This run uses the ASAP7 PDK with modified .lib files. The gates' delay, capacitance and power values were changed, so the results differ from those of the original ASAP7. The other PDK files (.lef, .gds, wire RC) are unchanged.

===== config.mk =====
export PLATFORM = asap7
export DESIGN_NAME = q_extractor_mc
export DESIGN_NICKNAME = d
export VERILOG_FILES = /design/src/rtl/q_ext_pkg.sv /design/src/rtl/q_delay_line.sv /design/src/rtl/q_extractor_mc.sv
export SDC_FILE = /design/constraint.sdc
export NUM_CORES = 2
export LEC_CHECK = 0
export CORE_MARGIN = 1.2
export CORE_UTILIZATION = 64
export CORNER = WC
export DETAILED_ROUTE_END_ITERATION = 8
export DONT_BUFFER_PORTS = 1
export GPL_TIMING_DRIVEN = 0
export PLACE_DENSITY = 0.82
export SETUP_SLACK_MARGIN = 5.0
export SYNTH_ARGS = -nofsm -noshare
export SYNTH_HDL_FRONTEND = slang
export SYNTH_SLANG_ARGS = --single-unit
export TNS_END_PERCENT = 1
export WC_NLDM_LIB_FILES = /design/modified/asap7sc7p5t_AO_RVT_SS_nldm_211120.lib /design/modified/asap7sc7p5t_INVBUF_RVT_SS_nldm_220122.lib /design/modified/asap7sc7p5t_OA_RVT_SS_nldm_211120.lib /design/modified/asap7sc7p5t_SIMPLE_RVT_SS_nldm_211120.lib /design/modified/asap7sc7p5t_SEQ_RVT_SS_nldm_220123.lib

===== constraint.sdc =====
# times in ps, capacitances in fF
create_clock -name clk -period 4720 [get_ports clk]
set_clock_uncertainty 5 [all_clocks]
set_input_delay 944 -clock clk [delete_from_list [all_inputs] [get_ports clk]]
set_output_delay 944 -clock clk [all_outputs]
set_load 3 [all_outputs]

===== src/rtl/q_ext_pkg.sv =====
// Shared types and sizing helpers for the multi-channel charge extractor.
package q_ext_pkg;

  typedef enum logic [1:0] {S_IDLE, S_INTEG, S_DRAIN, S_HOLD} state_t;

  function automatic int popcount(input logic [63:0] v);
    int n;
    n = 0;
    for (int i = 0; i < 64; i++) begin
      if (v[i]) n = n + 1;
    end
    return n;
  endfunction

  function automatic int sum_width(input int in_w, input int win_len);
    return in_w + $clog2(win_len) + 1;
  endfunction

  function automatic int ch_width(input int n_ch);
    return (n_ch > 1) ? $clog2(n_ch) : 1;
  endfunction

endpackage


===== src/rtl/q_delay_line.sv =====
// Enable-gated shift register: dout is the sample accepted DEPTH enables ago.
// DEPTH=0 degenerates to a wire; contents clear on reset.
module q_delay_line #(
  parameter int WIDTH = 31,
  parameter int DEPTH = 4
) (
  input  logic             clk,
  input  logic             reset,
  input  logic             en,
  input  logic [WIDTH-1:0] din,
  output logic [WIDTH-1:0] dout
);

  if (DEPTH == 0) begin : g_pass
    assign dout = din;
  end else begin : g_sr
    logic [WIDTH-1:0] sr [DEPTH];

    always_ff @(posedge clk or posedge reset) begin
      if (reset) begin
        for (int i = 0; i < DEPTH; i++) sr[i] <= '0;
      end else if (en) begin
        sr[0] <= din;
        for (int i = 1; i < DEPTH; i++) sr[i] <= sr[i-1];
      end
    end

    assign dout = sr[DEPTH-1];
  end

endmodule


===== src/rtl/q_extractor_mc.sv =====
// Coincidence-triggered pre-triggered window integrator; charge words leave WIN_LEN valid samples after the trigger.
// Words stream one channel per out_ready transfer and hold steady while out_ready is low.
module q_extractor_mc
  import q_ext_pkg::*;
#(
  parameter int N_CH    = 4,
  parameter int IN_W    = 31,
  parameter int PRE     = 4,
  parameter int WIN_LEN = 16,
  parameter int MAJ     = 1,
  parameter int HOLDOFF = 8,
  localparam int SUM_W  = sum_width(IN_W, WIN_LEN),
  localparam int CH_W   = ch_width(N_CH)
) (
  input  logic                    clk,
  input  logic                    reset,
  input  logic [N_CH-1:0]         tot,
  input  logic [N_CH*IN_W-1:0]    in_data,
  input  logic                    in_valid,
  output logic                    out_valid,
  input  logic                    out_ready,
  output logic [CH_W-1:0]         out_ch,
  output logic signed [SUM_W-1:0] out_q,
  output logic                    out_last,
  output logic                    busy,
  output logic [15:0]             trig_cnt,
  output logic [15:0]             lost_cnt
);

  localparam int CNT_W = $clog2(WIN_LEN + 1);
  localparam int HLD_W = (HOLDOFF > 1) ? $clog2(HOLDOFF) : 1;

  state_t                  state;
  logic                    coinc, coinc_d, trig_edge;
  logic [CNT_W-1:0]        cnt;
  logic [HLD_W-1:0]        hold_cnt;
  logic [CH_W-1:0]         next_ch;
  logic [IN_W-1:0]         dly     [N_CH];
  logic signed [SUM_W-1:0] ext     [N_CH];
  logic signed [SUM_W-1:0] acc     [N_CH];
  logic signed [SUM_W-1:0] acc_add [N_CH];

  for (genvar k = 0; k < N_CH; k++) begin : g_ch
    q_delay_line #(.WIDTH(IN_W), .DEPTH(PRE)) u_dly (
      .clk  (clk),
      .reset(reset),
      .en   (in_valid),
      .din  (in_data[k*IN_W +: IN_W]),
      .dout (dly[k])
    );
    assign ext[k]     = {{(SUM_W-IN_W){dly[k][IN_W-1]}}, dly[k]};
    assign acc_add[k] = acc[k] + ext[k];
  end

  assign coinc     = popcount(64'(tot)) >= MAJ;
  assign trig_edge = coinc & ~coinc_d;
  assign next_ch   = out_ch + CH_W'(1);

  always_ff @(posedge clk or posedge reset) begin
    if (reset) begin
      state     <= S_IDLE;
      coinc_d   <= 1'b0;
      cnt       <= '0;
      hold_cnt  <= '0;
      out_valid <= 1'b0;
      out_ch    <= '0;
      out_q     <= '0;
      out_last  <= 1'b0;
      busy      <= 1'b0;
      trig_cnt  <= '0;
      lost_cnt  <= '0;
      for (int k = 0; k < N_CH; k++) acc[k] <= '0;
    end else begin
      coinc_d <= coinc;
      if (trig_edge && state != S_IDLE && lost_cnt != 16'hFFFF)
        lost_cnt <= lost_cnt + 16'd1;

      case (state)
        S_IDLE: begin
          if (trig_edge) begin
            trig_cnt <= trig_cnt + 16'd1;
            busy     <= 1'b1;
            for (int k = 0; k < N_CH; k++) acc[k] <= in_valid ? ext[k] : '0;
            cnt <= in_valid ? CNT_W'(1) : '0;
            // A one-sample window is already complete on the trigger cycle.
            if (in_valid && WIN_LEN == 1) begin
              state     <= S_DRAIN;
              out_valid <= 1'b1;
              out_ch    <= '0;
              out_q     <= ext[0];
              out_last  <= (N_CH == 1);
            end else begin
              state <= S_INTEG;
            end
          end
        end

        S_INTEG: begin
          if (in_valid) begin
            for (int k = 0; k < N_CH; k++) acc[k] <= acc_add[k];
            cnt <= cnt + CNT_W'(1);
            if (cnt == CNT_W'(WIN_LEN - 1)) begin
              state     <= S_DRAIN;
              out_valid <= 1'b1;
              out_ch    <= '0;
              out_q     <= acc_add[0];
              out_last  <= (N_CH == 1);
            end
          end
        end

        S_DRAIN: begin
          if (out_ready) begin
            if (out_last) begin
              out_valid <= 1'b0;
              out_last  <= 1'b0;
              out_ch    <= '0;
              hold_cnt  <= '0;
              if (HOLDOFF == 0) begin
                state <= S_IDLE;
                busy  <= 1'b0;
              end else begin
                state <= S_HOLD;
              end
            end else begin
              out_ch   <= next_ch;
              out_q    <= acc[next_ch];
              out_last <= (next_ch == CH_W'(N_CH - 1));
            end
          end
        end

        S_HOLD: begin
          if (hold_cnt == HLD_W'(HOLDOFF - 1)) begin
            state <= S_IDLE;
            busy  <= 1'b0;
          end else begin
            hold_cnt <= hold_cnt + HLD_W'(1);
          end
        end

        default: state <= S_IDLE;
      endcase
    end
  end

endmodule


===== asap7_excerpts/config.mk =====
# Some lines of asap7/config.mk
# The design's config.mk overrides what is set with ?=.
export DONT_USE_CELLS          = *x1p*_ASAP7* *xp*_ASAP7*
export DONT_USE_CELLS          += SDF* ICG*
export IO_PLACER_H             ?= M4
export IO_PLACER_V             ?= M5
export MIN_ROUTING_LAYER       ?= M2
export MIN_CLK_ROUTING_LAYER   ?= M4
export MAX_ROUTING_LAYER       ?= M7

===== asap7_excerpts/tech.lef =====
# Some lines of asap7/lef/asap7_tech_1x_201209.lef
LAYER M2
  TYPE ROUTING ;
  DIRECTION HORIZONTAL ;
  WIDTH 0.018 ;
  PITCH 0.045 0.036 ;
END M2
LAYER M3
  TYPE ROUTING ;
  DIRECTION VERTICAL ;
  PITCH 0.036 ;
  WIDTH 0.018 ;
END M3
LAYER M4
  TYPE ROUTING ;
  DIRECTION HORIZONTAL ;
  PITCH 0.048 ;
  WIDTH 0.024 ;
END M4
LAYER M5
  TYPE ROUTING ;
  DIRECTION VERTICAL ;
  PITCH 0.048 ;
  WIDTH 0.024 ;
END M5
LAYER M6
  TYPE ROUTING ;
  DIRECTION HORIZONTAL ;
  PITCH 0.064 ;
  WIDTH 0.032 ;
END M6
LAYER M7
  TYPE ROUTING ;
  DIRECTION VERTICAL ;
  PITCH 0.064 ;
  WIDTH 0.032 ;
  TYPE ROUTING ;
  DIRECTION VERTICAL ;
END M7
# Some lines of asap7/lef/asap7sc7p5t_28_R_1x_220121a.lef
SITE asap7sc7p5t
  CLASS CORE ;
  SIZE 0.054 BY 0.270 ;
END asap7sc7p5t

===== asap7_excerpts/setRC.tcl =====
# Some lines of asap7/setRC.tcl
# Resistance in kohm and capacitance in fF, per um of wire. Final timing uses extracted values instead.
set_layer_rc -layer M2 -resistance 4.62311E-02 -capacitance 1.84542E-01
set_layer_rc -layer M3 -resistance 3.63251E-02 -capacitance 1.53955E-01
set_layer_rc -layer M4 -resistance 2.03083E-02 -capacitance 1.89434E-01
set_layer_rc -layer M5 -resistance 1.93005E-02 -capacitance 1.71593E-01
set_layer_rc -layer M6 -resistance 1.18619E-02 -capacitance 1.76146E-01
set_layer_rc -layer M7 -resistance 1.25311E-02 -capacitance 1.47030E-01
set_wire_rc -signal -resistance 3.23151E-02 -capacitance 1.73323E-01
set_wire_rc -clock -resistance 5.13971E-02 -capacitance 1.44549E-01

===== asap7_excerpts/modified/cells.lib =====
/* modified .lib: these are not the original PDK's values */
/* An excerpt, not the whole library; the values are the modified ones that the flow read. It holds,
   for a selection of cell families, the type with the most instances after synthesis. Some cells of
   the worst setup path after layout are included. Some of that path's arcs have their delay table,
   with only the index points near the path's slews and loads. Where several tables fit an arc's
   edges, the slowest sets its delay; tables that set no delay on this path are left out. Further
   tables are examples, with their first few index points only. Units and nominal conditions, the
   same in each file, are given once. Everything else is left out. */
/* /design/modified/asap7sc7p5t_AO_RVT_SS_nldm_211120.lib (modified) */
library (asap7sc7p5t_AO_RVT_SS_nldm_211120) {
  delay_model : table_lookup;
  capacitive_load_unit (1,ff);
  leakage_power_unit : "1pW";
  time_unit : "1ps";
  voltage_unit : "1V";
  nom_voltage : 0.63;
  lu_table_template (delay_template_7x7_x1) {
    variable_1 : input_net_transition;
    variable_2 : total_output_net_capacitance;
  }
  cell (AO21x1_ASAP7_75t_R) {
    area : 0.08748;
    leakage_power () {
      value : 3829.37;
    }
    pin (Y) {
      direction : output;
      function : "(A1 * A2) + (B)";
      timing () {
        related_pin : "B";
        timing_sense : positive_unate;
        timing_type : combinational;
        when : "(!A1 * A2)";
        cell_fall (delay_template_7x7_x1) {
          index_1 ("20, 40, 80, 160");
          index_2 ("0.72, 1.44, 2.88");
          values ( \
            "31.7596, 35.9758, 43.1955", \
            "36.0427, 40.261, 47.5038", \
            "42.2242, 46.7482, 54.2992", \
            "51.1157, 55.8764, 63.6803" \
          );
        }
      }
    }
    pin (A1) {
      direction : input;
      capacitance : 0.44762;
    }
    pin (A2) {
      direction : input;
      capacitance : 0.459579;
    }
    pin (B) {
      direction : input;
      capacitance : 0.460353;
    }
  }
}
/* /design/modified/asap7sc7p5t_INVBUF_RVT_SS_nldm_220122.lib (modified) */
library (asap7sc7p5t_INVBUF_RVT_SS_nldm_211120) {
  lu_table_template (delay_template_7x7_x1) {
    variable_1 : input_net_transition;
    variable_2 : total_output_net_capacitance;
  }
  cell (BUFx2_ASAP7_75t_R) {
    area : 0.0729;
    leakage_power () {
      value : 4337.57;
    }
    pin (Y) {
      direction : output;
      function : "A";
      timing () {
        related_pin : "A";
        timing_sense : positive_unate;
        timing_type : combinational;
        cell_rise (delay_template_7x7_x1) {
          index_1 ("5, 10, 20, 40, 80, 160");
          index_2 ("5.76, 11.52, 23.04");
          values ( \
            "39.7591, 58.6279, 95.9665", \
            "41.5987, 60.55, 97.8074", \
            "45.2883, 64.1653, 101.536", \
            "52.1911, 70.9834, 108.364", \
            "62.7632, 81.688, 118.946", \
            "77.3526, 96.3914, 133.641" \
          );
        }
      }
    }
    pin (A) {
      direction : input;
      capacitance : 0.531825;
    }
  }
  cell (INVx1_ASAP7_75t_R) {
    area : 0.04374;
    leakage_power () {
      value : 1039.52;
    }
    pin (Y) {
      direction : output;
      function : "!A";
      timing () {
        related_pin : "A";
        timing_sense : negative_unate;
        timing_type : combinational;
        cell_rise (delay_template_7x7_x1) {
          index_1 ("5, 10, 20");
          index_2 ("0.72, 1.44, 2.88");
          values ( \
            "11.029, 16.2319, 26.5054", \
            "12.9931, 18.2319, 28.5171", \
            "16.8831, 22.232, 32.5403" \
          );
        }
      }
    }
    pin (A) {
      direction : input;
      capacitance : 0.567191;
    }
  }
}
/* /design/modified/asap7sc7p5t_OA_RVT_SS_nldm_211120.lib (modified) */
library (asap7sc7p5t_OA_RVT_SS_nldm_211120) {
  lu_table_template (delay_template_7x7_x1) {
    variable_1 : input_net_transition;
    variable_2 : total_output_net_capacitance;
  }
  power_lut_template (power_template_7x7_x1) {
    variable_1 : input_transition_time;
    variable_2 : total_output_net_capacitance;
  }
  cell (OA21x2_ASAP7_75t_R) {
    area : 0.10206;
    leakage_power () {
      value : 4117.87;
    }
    pin (Y) {
      direction : output;
      function : "(A1 * B) + (A2 * B)";
      internal_power () {
        related_pin : "B";
        when : "(!A1 * A2)";
        rise_power (power_template_7x7_x1) {
          index_1 ("5, 10, 20");
          index_2 ("1.44, 2.88, 5.76");
          values ( \
            "0.132148, 0.137953, 0.143362", \
            "0.130299, 0.1359, 0.141401", \
            "0.127176, 0.132248, 0.137742" \
          );
        }
      }
    }
    pin (A1) {
      direction : input;
      capacitance : 0.507875;
    }
    pin (A2) {
      direction : input;
      capacitance : 0.537495;
    }
    pin (B) {
      direction : input;
      capacitance : 0.526292;
    }
  }
  cell (OAI22x1_ASAP7_75t_R) {
    area : 0.1458;
    pin (Y) {
      direction : output;
      function : "(!A1 * !A2) + (!B1 * !B2)";
      timing () {
        related_pin : "A2";
        timing_sense : negative_unate;
        timing_type : combinational;
        when : "(!A1 * B1 * !B2)";
        cell_fall (delay_template_7x7_x1) {
          index_1 ("160, 320");
          index_2 ("0.72, 1.44, 2.88");
          values ( \
            "60.0927, 72.3788, 92.8696", \
            "79.0627, 95.7764, 122.994" \
          );
        }
      }
    }
    pin (A1) {
      direction : input;
      capacitance : 0.976509;
    }
    pin (A2) {
      direction : input;
      capacitance : 1.11354;
    }
    pin (B1) {
      direction : input;
      capacitance : 0.891172;
    }
    pin (B2) {
      direction : input;
      capacitance : 1.02809;
    }
  }
}
/* /design/modified/asap7sc7p5t_SIMPLE_RVT_SS_nldm_211120.lib (modified) */
library (asap7sc7p5t_SIMPLE_RVT_SS_nldm_211120) {
  lu_table_template (delay_template_7x7_x1) {
    variable_1 : input_net_transition;
    variable_2 : total_output_net_capacitance;
  }
  power_lut_template (power_template_7x7_x1) {
    variable_1 : input_transition_time;
    variable_2 : total_output_net_capacitance;
  }
  cell (AND2x2_ASAP7_75t_R) {
    area : 0.08748;
    leakage_power () {
      value : 4268.49;
    }
    pin (Y) {
      direction : output;
      function : "(A * B)";
    }
    pin (A) {
      direction : input;
      capacitance : 0.380372;
    }
    pin (B) {
      direction : input;
      capacitance : 0.41683;
    }
  }
  cell (AND3x1_ASAP7_75t_R) {
    area : 0.08748;
    pin (Y) {
      direction : output;
      function : "(A * B * C)";
      timing () {
        related_pin : "A";
        timing_sense : positive_unate;
        timing_type : combinational;
        cell_rise (delay_template_7x7_x1) {
          index_1 ("80, 160");
          index_2 ("5.76, 11.52");
          values ( \
            "112.933, 161.151", \
            "130.309, 178.945" \
          );
        }
      }
    }
    pin (A) {
      direction : input;
      capacitance : 0.466368;
    }
    pin (B) {
      direction : input;
      capacitance : 0.434463;
    }
    pin (C) {
      direction : input;
      capacitance : 0.433792;
    }
  }
  cell (MAJx2_ASAP7_75t_R) {
    area : 0.13122;
    leakage_power () {
      value : 6888.06;
    }
    pin (Y) {
      direction : output;
      function : "(A * B) + (A * C) + (B * C)";
      timing () {
        related_pin : "A";
        timing_sense : positive_unate;
        timing_type : combinational;
        cell_rise (delay_template_7x7_x1) {
          index_1 ("5, 10");
          index_2 ("1.44, 2.88");
          values ( \
            "30.4416, 36.0955", \
            "31.906, 37.5442" \
          );
        }
      }
    }
    pin (A) {
      direction : input;
      capacitance : 0.55588;
    }
    pin (B) {
      direction : input;
      capacitance : 1.04623;
    }
    pin (C) {
      direction : input;
      capacitance : 0.882621;
    }
  }
  cell (NAND2x1_ASAP7_75t_R) {
    area : 0.08748;
    leakage_power () {
      value : 2570.15;
    }
    pin (Y) {
      direction : output;
      function : "(!A) + (!B)";
      timing () {
        related_pin : "A";
        timing_sense : negative_unate;
        timing_type : combinational;
        cell_rise (delay_template_7x7_x1) {
          index_1 ("5, 10, 20");
          index_2 ("0.72, 1.44, 2.88");
          values ( \
            "18.7193, 24.6549, 36.2761", \
            "20.7755, 26.7621, 38.4314", \
            "25.1995, 31.1498, 42.8196" \
          );
        }
      }
      internal_power () {
        related_pin : "B";
        rise_power (power_template_7x7_x1) {
          index_1 ("5, 10, 20");
          index_2 ("0.72, 1.44");
          values ( \
            "0.148641, 0.15329", \
            "0.142536, 0.148357", \
            "0.137796, 0.140936" \
          );
        }
      }
    }
    pin (A) {
      direction : input;
      capacitance : 0.795413;
    }
    pin (B) {
      direction : input;
      capacitance : 0.795022;
    }
  }
  cell (NOR2x1_ASAP7_75t_R) {
    area : 0.08748;
    leakage_power () {
      value : 2461.6;
    }
    pin (Y) {
      direction : output;
      function : "(!A * !B)";
      timing () {
        related_pin : "A";
        timing_sense : negative_unate;
        timing_type : combinational;
        cell_rise (delay_template_7x7_x1) {
          index_1 ("5, 10, 20");
          index_2 ("0.72, 1.44");
          values ( \
            "16.4547, 21.9419", \
            "18.3806, 23.9085", \
            "21.7146, 27.2837" \
          );
        }
      }
    }
    pin (A) {
      direction : input;
      capacitance : 0.789772;
    }
    pin (B) {
      direction : input;
      capacitance : 0.802749;
    }
  }
  cell (OR2x2_ASAP7_75t_R) {
    area : 0.08748;
    pin (Y) {
      direction : output;
      function : "(A) + (B)";
      timing () {
        related_pin : "B";
        timing_sense : positive_unate;
        timing_type : combinational;
        cell_rise (delay_template_7x7_x1) {
          index_1 ("160, 320");
          index_2 ("1.44, 2.88, 5.76");
          values ( \
            "102.312, 111.78, 128.165", \
            "135.754, 146.456, 163.327" \
          );
        }
      }
    }
    pin (A) {
      direction : input;
      capacitance : 0.383158;
    }
    pin (B) {
      direction : input;
      capacitance : 0.394325;
    }
  }
  cell (OR3x1_ASAP7_75t_R) {
    area : 0.08748;
    leakage_power () {
      value : 2595.76;
    }
    pin (Y) {
      direction : output;
      function : "(A) + (B) + (C)";
    }
    pin (A) {
      direction : input;
      capacitance : 0.444835;
    }
    pin (B) {
      direction : input;
      capacitance : 0.413831;
    }
    pin (C) {
      direction : input;
      capacitance : 0.414253;
    }
  }
  cell (TIEHIx1_ASAP7_75t_R) {
    area : 0.04374;
    leakage_power () {
      value : 1.64764;
    }
    pin (H) {
      direction : output;
      function : "1";
    }
  }
  cell (XOR2x2_ASAP7_75t_R) {
    area : 0.16038;
    leakage_power () {
      value : 6550.14;
    }
    pin (Y) {
      direction : output;
      function : "(A * !B) + (!A * B)";
      timing () {
        related_pin : "A";
        timing_sense : positive_unate;
        timing_type : combinational;
        when : "!B";
        cell_rise (delay_template_7x7_x1) {
          index_1 ("5, 10, 20");
          index_2 ("1.44, 2.88");
          values ( \
            "47.299, 56.0415", \
            "49.3846, 58.1084", \
            "52.9774, 61.7009" \
          );
        }
      }
    }
    pin (A) {
      direction : input;
      capacitance : 0.703222;
    }
    pin (B) {
      direction : input;
      capacitance : 0.747959;
    }
  }
}
/* /design/modified/asap7sc7p5t_SEQ_RVT_SS_nldm_220123.lib (modified) */
library (asap7sc7p5t_SEQ_RVT_SS_nldm_220123) {
  lu_table_template (delay_template_7x7) {
    variable_1 : input_net_transition;
    variable_2 : total_output_net_capacitance;
  }
  power_lut_template (passive_power_template_7x1) {
    variable_1 : input_transition_time;
  }
  cell (DFFASRHQNx1_ASAP7_75t_R) {
    area : 0.37908;
    leakage_power () {
      value : 9170.05;
    }
    pin (QN) {
      direction : output;
      function : "IQN";
      timing () {
        related_pin : "CLK";
        timing_sense : non_unate;
        timing_type : rising_edge;
        cell_rise (delay_template_7x7) {
          index_1 ("5, 10");
          index_2 ("0.72, 1.44");
          values ( \
            "80.6899, 89.3898", \
            "82.6608, 91.3765" \
          );
        }
      }
    }
    pin (CLK) {
      direction : input;
      capacitance : 0.381904;
      internal_power () {
        when : "(!D * !RESETN * !SETN * !QN)";
        rise_power (passive_power_template_7x1) {
          index_1 ("5, 10");
          values ( \
            "0.227127, 0.225445" \
          );
        }
      }
    }
    pin (D) {
      direction : input;
      capacitance : 0.464474;
    }
    pin (RESETN) {
      direction : input;
      capacitance : 0.619542;
    }
    pin (SETN) {
      direction : input;
      capacitance : 0.903241;
    }
    ff (IQN,IQNN) {
      clear : "!SETN";
      clocked_on : "CLK";
      next_state : "!D";
      preset : "!RESETN";
    }
  }
}

(results with the modified .lib)
== Cells and area after synthesis, for the excerpt's cell types ==
{| class="wikitable"
|+ Instances and area
! cell type !! number !! total area (um2)
|-
| DFFASRHQNx1 || 724 || 274.454
|-
| NAND2x1 || 582 || 50.913
|-
| OA21x2 || 550 || 56.133
|-
| INVx1 || 448 || 19.596
|-
| BUFx2 || 386 || 28.139
|-
| AND2x2 || 235 || 20.558
|-
| AO21x1 || 213 || 18.633
|-
| OR3x1 || 168 || 14.697
|-
| XOR2x2 || 133 || 21.331
|-
| OR2x2 || 128 || 11.197
|-
| NOR2x1 || 114 || 9.973
|-
| MAJx2 || 101 || 13.253
|-
| AND3x1 || 96 || 8.398
|-
| OAI22x1 || 90 || 13.122
|-
| TIEHIx1 || 1 || 0.044
|-
| other types (25) || 862 || 114.613
|-
| total || 4831 || 675.054
|}

== Slew, load and delay along the final worst setup path ==
Extracted parasitics: loads include the wires, and delays are computed at the effective capacitance, not at the whole load.

* Kind: input -> register
* Arrival at the input port: 944.0 ps

{| class="wikitable"
|+ Arcs
! cell type !! timing arc !! transitions !! wire delay to the input (ps) !! input slew (ps) !! load (fF) !! arc delay (ps)
|-
| BUFx2 || A to Y || rise to rise || 0.0 || 0.1 || 10.77 || 52.5
|-
| AND3x1 || A to Y || rise to rise || 3.1 || 88.2 || 10.25 || 151.3
|-
| OR2x2 || B to Y || rise to rise || 1.3 || 207.9 || 3.54 || 125.7
|-
| BUFx2 || A to Y || rise to rise || 0.2 || 60.6 || 10.93 || 73.0
|-
| BUFx2 || A to Y || rise to rise || 3.3 || 89.5 || 9.00 || 74.3
|-
| BUFx2 || A to Y || rise to rise || 2.4 || 74.7 || 10.99 || 75.9
|-
| BUFx2 || A to Y || rise to rise || 0.4 || 91.1 || 11.47 || 80.7
|-
| BUFx2 || A to Y || rise to rise || 6.9 || 96.5 || 19.94 || 108.8
|-
| OAI22x1 || A2 to Y || rise to fall || 9.4 || 160.5 || 0.69 || 59.6
|-
| AO21x1 || B to Y || fall to fall || 0.1 || 67.6 || 0.56 || 39.3
|}

* Data arrival time: 1812.3 ps
* Required time: 4850.4 ps
* Path slack: 3038.1 ps

(results with the modified .lib)
==> impl_results.md <==
- Hold Path Origin: g_ch[1].u_dly.g_sr.sr[92]
- RSZ-0062 raised after global routing: no
- Max FO, Critical Path: 10
- Die Y: ~35 um
- # clock sinks: 724
- DRC: 0
- Vias post-DR: roughly 50000
- Clk slew on worst S/H paths: ~24 ps
- Die W: between 30 and 40 um
- Setup CP Type: in2reg
- Syn Area/Cell: 0.1397 sq um
- Routability cong.: 0.6646
- Largest net degree at the start of global routing: 33
- Root buffer cell: BUFx8
- Drt via density: approximately 8.4
- Fin. Hold Viols: 0
- Boundary Pins: 205
- Iteration-0 DRC Markers: 1414
- Worst Setup End Kind: register
- Inserted Diodes: 0
- # port buffers: 0
- Non-Filler Instances: 5951
- Crit-path most repeated cell: BUFx2
- Clock Latency Late Sink: roughly 160 ps
- Routed wire length: between 15000 and 20000 um
- Ys Warns: 1
- Starting density of the core: 64.85%
- Max Slew Vio Count: 0
- Worst IR Drop VDD: a little over 600 uV
- Cells after DPL: 5880
- Htree depth: 2
- Worst Setup SP: in_valid
- First-pass GRT wire length: approximately 26000 um
- Area growth syn-to-layout: 9.819%
- Resize count post-CTS: 0
- Post-synthesis sequential area ratio: roughly 40%
- Full die area: between 1000 and 1500 sq um
- Yosys cell types: 40
- Postcts setup bufs: 0
- Final Cycle Share: a little over a third
- Core ar.: approximately 1000 sq um
- Status: completed
- Filler Cells Inserted: approximately 5300
- Avg WL per Cell: between 2 and 3 um
- Hold_buf cts: 0
- Worst-Margin Slew: between 200 and 300 ps
- Placed cell area: a little over 700 sq um
- Pwr/cell area: ~1000 nW/um^2
- HPWL after detailed placement: between 10000 and 15000 um
- Final instance area: ~740 sq um
- Synth Register Bits: a little over 700
- Peak Freq: 594.6 MHz
- Vias in the first global route: about 43000
- Worst-path cell chain: BUFx2 -> AND3x1 -> OR2x2 -> BUFx2 -> BUFx2 -> BUFx2 -> BUFx2 -> BUFx2 -> OAI22x1 -> AO21x1
- Fin util: 71.21%
- Setup violation total in the final timing report: 0
- Share of layout cells above drive strength 1: between 30% and 40%
- Tot Pwr: between 700 and 800 uW
- Drt pass-1 iters: 4
- CTS Buffer Depth: 3
- Worst rel slew slack: between 10% and 20%
- TNS Setup: 0 ps
- Number of placement rows: around 120
- Tmin final: between 1500 and 2000 ps
- Max Cap Violations: 0
- FF-to-FF Start: state[0]
- Hold WC Path Type: reg2reg
- Crit path DAT: between 1500 and 2000 ps
- Leak: roughly 14 uW
- TritonCTS Buffers: 40
- Antenna-violating nets left: 0
- Area of the mapped netlist: about 680 sq um
- Cells after synthesis: around 4800
- Tot GR Track Use: between 15 and 20%
- Startpoint Class: input port
- CTS tree: done
- Max stage delay cell, worst path: AND3x1
- Crit path required time: around 4900 ps
- Final nets: 5760
- Aggregate global routing overflow: 0
- CP max stage delay: roughly 150 ps
[registers in the layout, indices dropped and copies added (netlist names)]
| name | count |
|---|---|
| busy | 1 |
| lost_cnt | 16 |
| out_q | 36 |
| g_ch.u_dly.g_sr.sr | 372 |
| g_ch.u_dly.dout | 124 |
| out_ch | 2 |
| out_valid | 1 |
| hold_cnt | 3 |
| acc | 144 |
| cnt | 5 |
| coinc_d | 1 |
| out_last | 1 |
| trig_cnt | 16 |
| state | 2 |
[per-stage QoR]
step / setup slack, ps / hold WS (ps)
2_1_floorplan: 262.9 / 72.78
3_3_place_gp: -807.9 / 75.24
3_5_place_dp: 2926 / 76.31
4_1_cts: 3075 / 75.93
5_1_grt: 3054 / 79.35
6_report: 3038 / 75.67
[layout make-up]
| type | count | area [sq um] | area share (%) |
|---|---|---|---|
| buffer | 387 | 28.23 | 3.808 |
| clock buffer | 57 | 15.50 | 2.091 |
| clock inverter | 14 | 2.391 | 0.3225 |
| inverter | 448 | 19.62 | 2.647 |
| multi-input combinational | 3271 | 352.7 | 47.58 |
| sequential | 724 | 274.5 | 37.02 |
| tap | 298 | 8.690 | 1.172 |
| tie | 724 | 31.67 | 4.272 |
| timing repair buffer | 28 | 8.048 | 1.086 |
[where the power goes]
| group | switching [uW] | internal, uW | total, uW | leakage (uW) |
|---|---|---|---|---|
| Combinational | 227 | 204 | 440 | 9.31 |
| Clock | 49.8 | 51.0 | 102 | 0.816 |
| Sequential | 32.1 | 187 | 224 | 4.37 |
| Total | 309 | 442 | 765 | 14.5 |
[cell families (layout without fill, tap and decap cells)]
logic type / count (synthesis) / after routing / share of synthesized area (%)
simple gates: 1513 / 1513 / 20.28
buf+inv: 835 / 934 / 7.084
fa+ha+maj: 105 / 105 / 2.084
other cells: 1 / 724 / 0.006479
compound gates: 1393 / 1393 / 23.71
flops: 724 / 724 / 40.66
xor+xnor: 260 / 260 / 6.179
[layout by cell type (no fill, tap or decap), types with 6 or more instances in the layout]
master       instances
AND2x2             235
AND3x1              96
AND4x1              72
AND5x1              14
AO211x2             13
AO21x1             213
AO221x1             21
AO31x2               9
AO32x1              66
AOI211x1            26
AOI21x1            140
AOI221x1             6
AOI22x1              7
BUFx12f              6
BUFx16f             52
BUFx2              391
BUFx8                9
DFFASRHQNx1        724
INVx1              447
MAJx2              101
NAND2x1            582
NAND3x1             10
NOR2x1             114
NOR3x1              15
OA211x2             80
OA21x2             550
OA222x2             20
OA22x2              30
OA31x2              11
OAI21x1            105
OAI22x1             90
OR2x2              128
OR3x1              168
OR4x1               72
OR5x1                7
TIEHIx1            724
XNOR2x2            126
XOR2x2             133
[path summary, 6_finish.rpt]
| kind | to | slack (ps) | cells after the start |
|---|---|---|---|
| min in group asynchronous | g_ch[1].u_dly.g_sr.sr[114] | 780 | 1 |
| hold / removal | g_ch[1].u_dly.g_sr.sr[92] | 76 | 1 |
| setup reg to reg | acc[20] | 3706 | 11 |
| max in group asynchronous | out_q[20] | 3509 | 8 |
| setup / recovery | acc[20] | 3038 | 10 |
| hold reg to reg | g_ch[1].u_dly.g_sr.sr[92] | 76 | 1 |
[routing by layer]
layer  vias to the layer above  wire length [um]  share of wire (%)  GRT usage [%]
M7                           -                 0                  0              0
M4                         466              3148                 18          6.525
M6                           2                64               0.36         0.2654
M1                       17190                 -                  -              -
M3                        4635              8539                 48          33.82
M2                       27590              5367                 30          38.91
M5                          42               717                4.0          4.309
[Yosys cell counts, drive strengths merged]
master	number	share of area (%)
AND2	235	3.0
AND3	96	1.2
AND4	72	1.1
AND5	14	0.24
AO21	213	2.8
AO211	13	0.45
AO22	1	0.019
AO221	21	0.45
AO31	9	0.31
AO32	66	1.1
AOI21	140	2.4
AOI211	26	0.67
AOI22	7	0.15
AOI221	6	0.18
BUF	387	4.2
DFFASRHQN	724	41
FA	4	0.12
INV	448	2.9
MAJ	101	2.0
NAND2	582	7.5
NAND3	10	0.24
NOR2	114	1.5
NOR3	15	0.36
OA21	550	8.3
OA211	80	1.4
OA22	30	0.65
OA221	5	0.17
OA222	20	0.52
OA31	11	0.36
OAI21	105	1.8
OAI22	90	1.9
OR2	128	1.7
OR3	168	2.2
OR4	72	1.1
OR5	7	0.12
TIEHI	1	0.0065
XNOR2	127	3.0
XOR2	133	3.2
[worst max-delay path, delay by kind of cell]
family	cells	cell delay (ps)
buffers and inverters	6	465
AND/OR/NAND/NOR	2	277
AO/OA/AOI/OAI	2	99
No activity file was read; power rests on OpenSTA's default activity.
